==> config.mk <==
export PLATFORM = asap7
export DESIGN_NAME = encoder8_seq
export DESIGN_NICKNAME = d
export VERILOG_FILES = /design/src/rtl/encoder8_seq.sv
export SDC_FILE = /design/constraint.sdc
export NUM_CORES = 1
export LEC_CHECK = 0
export BUFFER_PORTS_ARGS = -buffer_cell BUFx3_ASAP7_75t_R
export CAP_MARGIN = 20
export CELL_PAD_IN_SITES_DETAIL_PLACEMENT = 0
export CELL_PAD_IN_SITES_GLOBAL_PLACEMENT = 1
export CORE_MARGIN = 1.2
export CORE_UTILIZATION = 40
export CORNER = WC
export CTS_BUF_LIST = BUFx16f_ASAP7_75t_R
export DETAILED_ROUTE_END_ITERATION = 10
export PLACE_DENSITY = 0.82
export SYNTH_ARGS = -nofsm -noshare
export SYNTH_HDL_FRONTEND = slang
export SYNTH_SLANG_ARGS = --single-unit
export TNS_END_PERCENT = 5
==> constraint.sdc <==
# times in ps, capacitances in fF
create_clock -name clk -period 610 [get_ports clk]
set_input_delay 30.5 -clock clk [delete_from_list [all_inputs] [get_ports clk]]
set_output_delay 30.5 -clock clk [all_outputs]
set_load 1 [all_outputs]
==> src/rtl/encoder8_seq.sv <==
// Sequential 8-to-3 priority encoder: queues one-hot op requests and hands out one select per handshake.
// Optional build macro ENCODER8_ONEHOT_CHECK_EN rejects multi-hot request vectors and flags them on error.
module encoder8_seq #(
    parameter int HIGH_FIRST = 1
) (
    input  logic       clk,
    input  logic       rst_n,
    input  logic       enable,
    input  logic [7:0] req,
    input  logic       out_ready,
    input  logic       clear,
    output logic [2:0] select,
    output logic       out_valid,
    output logic [7:0] pending,
    output logic       overrun,
    output logic       error
);

    function automatic logic [2:0] prio_index(input logic [7:0] mask, input logic high_first);
        logic [2:0] idx;
        idx = 3'd0;
        if (high_first) begin
            for (int i = 0; i < 8; i++) idx = mask[i] ? i[2:0] : idx;
        end else begin
            for (int i = 7; i >= 0; i--) idx = mask[i] ? i[2:0] : idx;
        end
        return idx;
    endfunction

    logic [7:0] pending_q, pending_d;
    logic [2:0] select_q, select_d;
    logic       out_valid_q, out_valid_d;
    logic       overrun_q, overrun_d;
    logic       error_q, error_d;

    logic [7:0] acc_s;
    logic [7:0] grant_onehot_s;
    logic [2:0] grant_idx_s;
    logic       free_s;
    logic       load_s;
    logic       err_set_s;
    logic       ovr_set_s;

    // Next-state: request filtering, grant selection, pending merge and sticky flags.
    always_comb begin
        acc_s     = enable ? req : 8'h00;
        err_set_s = 1'b0;
`ifdef ENCODER8_ONEHOT_CHECK_EN
        if (enable && ((req & (req - 8'd1)) != 8'h00)) begin
            acc_s     = 8'h00;
            err_set_s = 1'b1;
        end else begin
            err_set_s = 1'b0;
        end
`endif
        free_s         = !out_valid_q || out_ready;
        load_s         = free_s && (pending_q != 8'h00);
        grant_idx_s    = prio_index(pending_q, HIGH_FIRST != 0);
        grant_onehot_s = load_s ? (8'h01 << grant_idx_s) : 8'h00;
        // A re-request of the bit being granted this cycle keeps it pending.
        pending_d = (pending_q & ~grant_onehot_s) | acc_s;
        ovr_set_s = (acc_s & pending_q & ~grant_onehot_s) != 8'h00;

        if (load_s) begin
            select_d    = grant_idx_s;
            out_valid_d = 1'b1;
        end else if (free_s) begin
            select_d    = select_q;
            out_valid_d = 1'b0;
        end else begin
            select_d    = select_q;
            out_valid_d = out_valid_q;
        end

        if (ovr_set_s) begin
            overrun_d = 1'b1;
        end else if (clear) begin
            overrun_d = 1'b0;
        end else begin
            overrun_d = overrun_q;
        end

`ifdef ENCODER8_ONEHOT_CHECK_EN
        if (err_set_s) begin
            error_d = 1'b1;
        end else if (clear) begin
            error_d = 1'b0;
        end else begin
            error_d = error_q;
        end
`else
        error_d = 1'b0;
`endif
    end

    // State registers with synchronous active-low reset.
    always_ff @(posedge clk) begin
        if (!rst_n) begin
            pending_q   <= 8'h00;
            select_q    <= 3'd0;
            out_valid_q <= 1'b0;
            overrun_q   <= 1'b0;
            error_q     <= 1'b0;
        end else begin
            pending_q   <= pending_d;
            select_q    <= select_d;
            out_valid_q <= out_valid_d;
            overrun_q   <= overrun_d;
            error_q     <= error_d;
        end
    end

    assign pending   = pending_q;
    assign select    = select_q;
    assign out_valid = out_valid_q;
    assign overrun   = overrun_q;
    assign error     = error_q;

endmodule

==> summary.txt, run 1 <==
Clock tree
  • Clock-pin slew on the worst setup and hold paths: 12 ps
  • Cts hold-fix bufs: 0
  • CTS root buf: BUFx16f
  • Setup bufs post-CTS: 0
  • Worst skew pair latency: 48 ps
  • CTS tree: built
  • Total CTS buffers: 3
  • CTS Buffer Depth: 2
  • H-Tree Depth: 1
  • CTS Sinks: 13
  • Post-cts resize count: 0

STA
  • Max-slew violations: 0
  • Skew final: 1.48 ps
  • Setup TNS Final: 0 ps
  • Clock period minus worst slack: about 380 ps
  • RSZ-0062 raised after global routing: false
  • Final Hold Viols: 0
  • Final setup vio count: 0
  • Measured slew at the worst slew-check pin: 87.7 ps
  • Final period util: 62.3%
  • Fmax achieved: approximately 2.6 GHz
  • Max-slew headroom: 72.6%

Placed design
  • Final GP Congestion: 0.475
  • Detailed placement HPWL: 172 um
  • PortBufs: 25

Worst setup path
  • Worst setup path end: overrun
  • CP startpoint kind: flop
  • R2R depth: 6
  • Crit path cell chain: NOR2x2 -> OR4x1 -> AND4x1 -> OR4x1 -> AO221x1 -> OA21x2
  • Most frequent CP cell: OR4x1
  • Worst reg-to-reg setup slack: 230 ps
  • Crit Path Class: reg2reg
  • Setup crit start: out_valid
  • Reg2reg start: out_valid
  • Slowest-stage cell, CP: DFFHQNx1
  • WP data arrival: 423 ps
  • R2r endpoint: overrun
  • CP endpoint kind: flop
  • CP required: around 650 ps
  • Max stage delay on crit path: ~93 ps
  • Worst Path Max Fanout: 8

Detailed routing
  • DR vias: 831
  • Drc violations: 0
  • Initial DRC count: 19
  • First-pass DRT Iterations: 2
  • WL/cell: around 1.4 um
  • Routed wl M3: about 90 um
  • Routed wire length: 206 um
  • M2 Routed Length: 84 um
  • M4 WL: 17 um
  • Routed Antenna Nets: 0
  • DR vias/cell: 5.50

Outcome
  • Outcome: finished, final reports clean

GRT
  • Largest net degree at the start of global routing: 15
  • First-pass GRT wire length: 347 um
  • Grt ovf: 0
  • Vias in the first global route: 828
  • Gr usage total: 4.76%

Synthesis
  • Asr flop ratio synth: 0%
  • Synth Warn #: 1
  • Top cells by count, synth: DFFHQNx1, AND2x2, INVx1
  • Top cell type by total area after synthesis: DFFHQNx1
  • Mapped Area: around 11 um2
  • Top cell type's share of synthesized area: 35.6%
  • Syn Nets: 104
  • Most frequent cell after synthesis: DFFHQNx1
  • Ys flop type: DFFHQNx1
  • Top post-synthesis cells by area: DFFHQNx1, AND2x2, OA21x2
  • Synth Instances: 91
  • Synth cell types: 21
  • Avg Inst Size Synth: 0.117 um2
  • Share of the yosys chip area belonging to registers: 35.6%
  • Synth Register Bits: 13

Cells and area
  • Diode count: 0
  • FILL cells: 148
  • Fraction of layout instances using a drive strength above 1: roughly 47%
  • Finished Core Util: 58.9%
  • Area Growth Syn to Fin: 36.4%
  • Layout net count: 129

Floorplanning
  • Die ar.: 57.1 um2
  • Core ar.: 24.7 um2
  • Row count: 18
  • Starting Density: 43.1%
  • Die height: 7.56 um
  • Boundary Pins: 27
  • Die X: between 7 and 8 um

Flow run
  • Max-cap viol count: 0

Min path
  • HP Class: in2reg

Pwr
  • Pwr dens: 5160 nW/um2
  • Max VDD drop: 3190 uV
  • Leakage: 0.188 uW
## where the power goes
group          leakage [uW]  total, uW  internal, uW  switching, uW
clock network        0.0216       35.2          26.7           8.40
registers            0.0365       24.1          22.5           1.60
logic                 0.130       15.6          8.74           6.74
total                 0.188       74.9          57.9           16.7
## layer usage
layer  share of wire [%]  GRT usage, %  vias up
M1                     -             -      354
M2                    41          9.41      424
M3                    44          8.70       38
M4                   8.3          2.30       15
M5                   6.3          3.09        0
M6                     0             0        0
M7                     0             0        -
## through the flow
stage	hold slack, ps	instances	setup slack (ps)	power (uW)	cell area (um2)
6_report	26.9	151	230	74.9	14.5
5_1_grt	30.0	151	212	77.1	14.5
4_1_cts	27.9	151	228	75.3	14.5
3_5_place_dp	80.1	147	229	40.2	13.5
3_3_place_gp	79.7	147	230	40.1	13.5
2_1_floorplan	41.4	91	244	35.5	10.6
## worst max-delay path, delay by kind of cell, from the launching register on
family           cells  cell delay (ps)
AND/OR/NAND/NOR      4              197
flip-flops           1               93
AO/OA/AOI/OAI        2               83
## final cells by class
class / count / area (um2) / share of cell area, %
Timing Repair Buffer: 25 / 2.19 / 15.1
Multi-Input combinational cell: 58 / 5.79 / 39.9
Inverter: 14 / 0.656 / 4.52
Clock buffer: 3 / 0.962 / 6.63
Sequential cell: 13 / 3.79 / 26.1
Tie cell: 1 / 0.0437 / 0.301
Clock inverter: 1 / 0.0437 / 0.301
Tap cell: 36 / 1.05 / 7.23
## how the worst min path moves through the flow
stage | start | to | depth (start not counted)
floorplan | rst_n | pending[4] | 1
global placement | rst_n | out_valid | 2
detailed placement | rst_n | out_valid | 2
CTS | rst_n | out_valid | 2
global route | rst_n | out_valid | 2
finish | rst_n | out_valid | 2
## kinds of logic after synthesis
logic type / after synthesis / synth area share (%)
AOI/OAI and AO/OA: 27 / 27.7
buffers and inverters: 19 / 9.59
DFF: 13 / 35.6
other: 1 / 0.411
and+or+nand+nor: 31 / 26.7
## placed cells by master (no fill, tap or decap)
cell type / count
BUFx3: 25
DFFHQNx1: 13
INVx1: 12
AND2x2: 12
NAND2x1: 7
OA21x2: 7
AO21x1: 7
AND3x1: 5
INVx2: 3
OA211x2: 3
AO22x1: 3
AND4x1: 3
BUFx16f: 3
OAI21x1: 2
AO32x1: 2
OR4x1: 2
AOI21x1: 1
NOR2x2: 1
NOR2x1: 1
OAI22x1: 1
AO221x1: 1
TIELOx1: 1
## sequential cells by signal, summed over array words and instances (netlist names)
register   cells
pending        8
out_valid      1
overrun        1
select         3
Power figures use the tool's default switching activity.
==> run 2, diff against run 1 <==
- CORE_UTILIZATION: 40 -> 34
- PLACE_DENSITY: 0.82 -> 0.75
- clock period: 610 -> 325 ps (I/O delays scaled with it)
==> run 2 against run 1 <==
Net effect: the run now ends with negative setup slack unresolved; setup slack got worse by 260 ps; final cell count up 16%; register-to-register slack got worse by 260 ps; maximum frequency grew 8.6%; sequential share of layout area shrank 2.7 points; clock-buffer cell count unchanged; critical path type unchanged; largest power group unchanged.
==> summary.txt, run 2 (same netlist as run 1, synthesis figures left out) <==
Outcome
  • Outcome: finished, violations left
  • Failing checks: negative setup slack

Detailed routing
  • First-pass DRT Iterations: 2
  • Routed wire length: 227 um
  • WL/cell: 1.30 um
  • DR vias: 925
  • Drc violations: 0
  • DR vias/cell: 5.29
  • Routed Antenna Nets: 0
  • Initial DRC count: 30

GRT
  • M4 Resource Use GR: 2.05%
  • GR Util M2: 9.06%
  • Grt peak-use layer: M2
  • Gr usage total: 4.57%
  • First-pass GRT wire length: 375 um
  • Vias in the first global route: 921
  • Grt M3 use: 8.30%
  • Largest net degree at the start of global routing: 15
  • Grt ovf: 0

Worst setup path
  • Worst reg-to-reg setup slack: -25 ps
  • WP data arrival: 394 ps
  • Slowest-stage cell, CP: DFFHQNx1
  • Worst Path Max Fanout: 3
  • CP startpoint kind: flop
  • CP required: 369 ps
  • CP endpoint kind: flop
  • Crit Path Class: reg2reg
  • Max stage delay on crit path: 90 ps
  • Crit path cell chain: NAND2x1 -> OR4x1 -> AND4x1 -> OR4x1 -> AO221x1 -> OA21x2
  • Most frequent CP cell: OR4x1

Cells and area
  • Diode count: 0
  • Finished Core Util: 54.4%
  • Multi-input gate area: 5.82 um2
  • Commonest non-fill, non-tap cell in the layout: BUFx3
  • Register area: roughly 3.8 um2
  • Layout net count: 149
  • Most frequent cells in the layout: BUFx3, BUFx2, DFFHQNx1
  • FILL cells: 168
  • Area Growth Syn to Fin: 51.9%
  • Max reg flops: 8
  • Fraction of layout instances using a drive strength above 1: a little under three fifths

STA
  • RSZ-0062 raised after global routing: true
  • Max-slew violations: 0
  • Final Hold Viols: 0
  • Setup TNS Final: -29.2 ps
  • Max-slew headroom: approximately 81%
  • Final setup vio count: 4
  • Clock period minus worst slack: approximately 350 ps
  • Measured slew at the worst slew-check pin: 61.3 ps
  • Fmax achieved: 2.86 GHz
  • Final period util: 108%
  • Skew final: between 1 and 1.5 ps
  • Final WS setup: -25.1 ps

Floorplanning
  • Die X: 8.00 um
  • Die ar.: 63.9 um2
  • Boundary Pins: 27
  • Core ar.: 29.7 um2
  • Row count: 20
  • Die height: 8.00 um
  • Starting Density: 35.8%

Clock tree
  • Total CTS buffers: 3
  • CTS tree: built
  • CTS Sinks: 13
  • CTS Buffer Depth: 2
  • H-Tree Depth: 1
  • Worst skew pair latency: 49 ps
  • Clock-pin slew on the worst setup and hold paths: 12 ps
  • CTS root buf: BUFx16f

Pwr
  • Pwr dens: 9050 nW/um2
  • Max VDD drop: 4930 uV
  • Leakage: about 0.22 uW
  • Total power: 146 uW

Flow run
  • Max-cap viol count: 0

Min path
  • HP Class: in2reg

Placed design
  • Detailed placement HPWL: 185 um
  • PortBufs: 25
  • Final GP Congestion: approximately 0.46
[run 2: power breakdown]
group	internal, uW	switching, uW
Clock	50.2	16.4
Combinational	20.5	14.4
Sequential	42.1	2.45
[run 2: per-stage QoR]
stage / cell area [um2] / setup slack (ps) / hold WS, ps / cells
final: 16.2 / -25.1 / 14.2 / 175
after floorplan: 10.7 / -34.2 / 27.2 / 91
after global routing: 16.2 / -38.6 / 17.0 / 175
after CTS: 16.1 / -28.1 / 14.7 / 174
after global placement: 15.1 / -24.2 / 67.1 / 170
after detailed placement: 15.1 / -26.2 / 66.8 / 170
[run 2: final timing paths]
kind              startpoint        end  cells past startpoint
hold / removal         rst_n    overrun                      2
setup / recovery  pending[7]    overrun                      6
setup reg to reg  pending[7]    overrun                      6
hold reg to reg    select[2]  select[2]                      2
[run 2: per-layer routing]
metal / up-vias / routed length, um
M6: 0 / 0
M5: 0 / 14
M1: 394 / -
M2: 472 / 91
M4: 16 / 21
M3: 43 / 100
M7: - / 0
[run 2: repair_timing]
item                                   4_1_cts  5_1_grt
setup endpoints to repair                    5        7
setup buffers                                0        1
resized for setup                            1        1
endpoints found under the hold margin        0        0
hold buffers                                 0        0
cloned                                       0        0
pin swaps                                    1        4
[run 2: layout make-up]
class                           count  share of cell area [%]
Multi-Input combinational cell     58                    36.0
Sequential cell                    13                    23.4
Timing Repair Buffer               45                    22.8
Tap cell                           40                    7.21
Clock buffer                        3                    5.95
Inverter                           14                    4.06
Clock inverter                      1                   0.271
Tie cell                            1                   0.271
[run 2: worst max-delay path, delay by kind of cell, from the launching register on]
family,cells,cell delay (ps)
simple gates,4,171
flops,1,90
compound gates,2,84
==> run 3, diff against run 2 <==
- PLACE_DENSITY: 0.75 -> 0.83
==> run 3 against run 2 <==
Net effect: the flow still finishes with violations (negative setup slack); final cell count up 1.1%; first-iteration DRC count down 80%; clock skew about the same; wire length up 2.2%; highest routed layer unchanged; maximum frequency about the same; clock power about the same; critical path type unchanged.
==> summary.txt, run 3 (same netlist as run 1, synthesis figures left out) <==
Outcome
  • Outcome: finished, violations left
  • Failing checks: negative setup slack

Worst setup path
  • Slowest-stage cell, CP: DFFHQNx1
  • CP startpoint kind: flop
  • CP endpoint kind: flop
  • Top delay family on crit path: simple AND/OR/NAND/NOR gates
  • Worst Path Max Fanout: 5
  • WP data arrival: 394 ps
  • Most frequent CP cell: OR4x1
  • Crit path buffers/inverters: 0
  • Max stage delay on crit path: 90 ps
  • Crit Path Class: reg2reg
  • Crit path cell chain: NOR2x2 -> OR4x1 -> AND4x1 -> OR4x1 -> AO221x1 -> OA21x2
  • CP required: 369 ps

GRT
  • Grt ovf: 0
  • Gr usage total: 4.66%
  • First-pass GRT wire length: 394 um
  • Largest net degree at the start of global routing: 15
  • Vias in the first global route: 960

Clock tree
  • Cts hold-fix bufs: 0
  • Worst skew pair latency: 49 ps
  • CTS root buf: BUFx16f
  • CTS tree: built
  • H-Tree Depth: 1
  • CTS Sinks: 13
  • Clock-pin slew on the worst setup and hold paths: roughly 12 ps
  • Total CTS buffers: 3
  • Setup bufs post-CTS: 0
  • CTS Buffer Depth: 2

STA
  • Skew final: 1.54 ps
  • Final WS setup: -25.1 ps
  • Final Hold Viols: 0
  • Measured slew at the worst slew-check pin: 58.1 ps
  • Clock period minus worst slack: approximately 350 ps
  • Hold Slack: approximately 15 ps
  • Max-slew violations: 0
  • Fmax achieved: between 2 and 3 GHz
  • RSZ-0062 raised after global routing: true
  • Final setup vio count: 2
  • Max-slew headroom: 81.8%
  • Final period util: 108%

Pwr
  • Max VDD drop: about 5600 uV
  • Pwr dens: 8960 nW/um2
  • Leakage: ~0.22 uW

Placed design
  • Setup WS pre-CTS: -26.4 ps
  • Detailed placement HPWL: 194 um
  • Final GP Congestion: 0.482
  • PortBufs: 25

Floorplanning
  • Die ar.: roughly 64 um2
  • Die height: 8.00 um
  • Boundary Pins: 27
  • Starting Density: 35.8%
  • Core ar.: 29.7 um2
  • Row count: 20
  • Die X: 8.00 um

Cells and area
  • Area Growth Syn to Fin: 54.9%
  • Most frequent cells in the layout: BUFx3, BUFx2, DFFHQNx1
  • FILL cells: between 150 and 200
  • Layout net count: 151
  • Max reg flops: 8
  • Diode count: 0
  • Fraction of layout instances using a drive strength above 1: 57.7%
  • Commonest non-fill, non-tap cell in the layout: BUFx3

Detailed routing
  • Routed Antenna Nets: 0
  • Drc violations: 0
  • Routed wl M3: 105 um
  • M2 Routed Length: ~91 um
  • M4 WL: 23 um
  • First-pass DRT Iterations: 2
  • Routed wire length: 232 um
  • DR vias: 935
  • Initial DRC count: 6
  • DR vias/cell: between 5 and 6
  • WL/cell: 1.31 um

Min path
  • HP Class: in2reg

Flow run
  • Max-cap viol count: 0
==> run 3: changes by cell type in the layout (fill, tap and decap cells not counted), sizes merged <==
cell / change
BUF: +2
==> run 3: cell type report <==
type | instances | area, um2 | area share, %
tie | 1 | 0.0437 | 0.265
sequential | 13 | 3.79 | 23.0
clock inverter | 1 | 0.0437 | 0.265
clock buffer | 3 | 0.962 | 5.84
tap | 40 | 1.17 | 7.07
multi-input combinational | 58 | 5.93 | 36.0
inverter | 14 | 0.656 | 3.98
timing repair buffer | 47 | 3.89 | 23.6
==> run 3: per-stage QoR <==
stage               power, uW  TNS (ps)  std cells  instance area, um2  utilization, %
CTS                       148     -29.7        177                16.5            55.4
global placement         80.6     -47.8        173                15.3            51.4
finish                    148     -25.2        177                16.5            55.4
floorplan                66.7      -104         91                10.7               -
detailed placement       80.9     -54.4        173                15.3            51.4
global route              152     -72.4        177                16.5            55.4
==> run 3: worst reg2reg max path: stages (launching register included) <==
cell	delay [ps]
DFFHQNx1	90
NOR2x2	34
OR4x1	59
AND4x1	29
OR4x1	50
AO221x1	47
OA21x2	36
==> run 3: repair_timing <==
action | in CTS | in global routing
pin swaps | 9 | 3
endpoints found under the setup margin | 5 | 7
gates resized for setup | 4 | 1
==> run 3: report_power, final <==
group          internal, uW  leakage [uW]  switching, uW
Combinational          21.3         0.165           15.1
Clock                  50.2        0.0216           16.4
Sequential             42.1        0.0365           2.35
Total                   114         0.223           33.8
==> run 3: per-layer routing <==
layer / part of all wire, % / track usage (%) / vias up
M1: - / - / 398
M2: 39 / 9.57 / 474
M3: 45 / 8.59 / 50
M4: 9.9 / 1.98 / 13
M5: 5.2 / 2.79 / 0
M6: 0 / 0 / 0
M7: 0 / 0 / -
==> run 3: final timing paths <==
kind              startpoint   endpoint  slack (ps)  cells after the start
setup reg to reg   out_valid    overrun         -25                      6
hold / removal         rst_n  out_valid          15                      2
hold reg to reg    select[2]  select[2]         105                      2
setup / recovery   out_valid    overrun         -25                      6
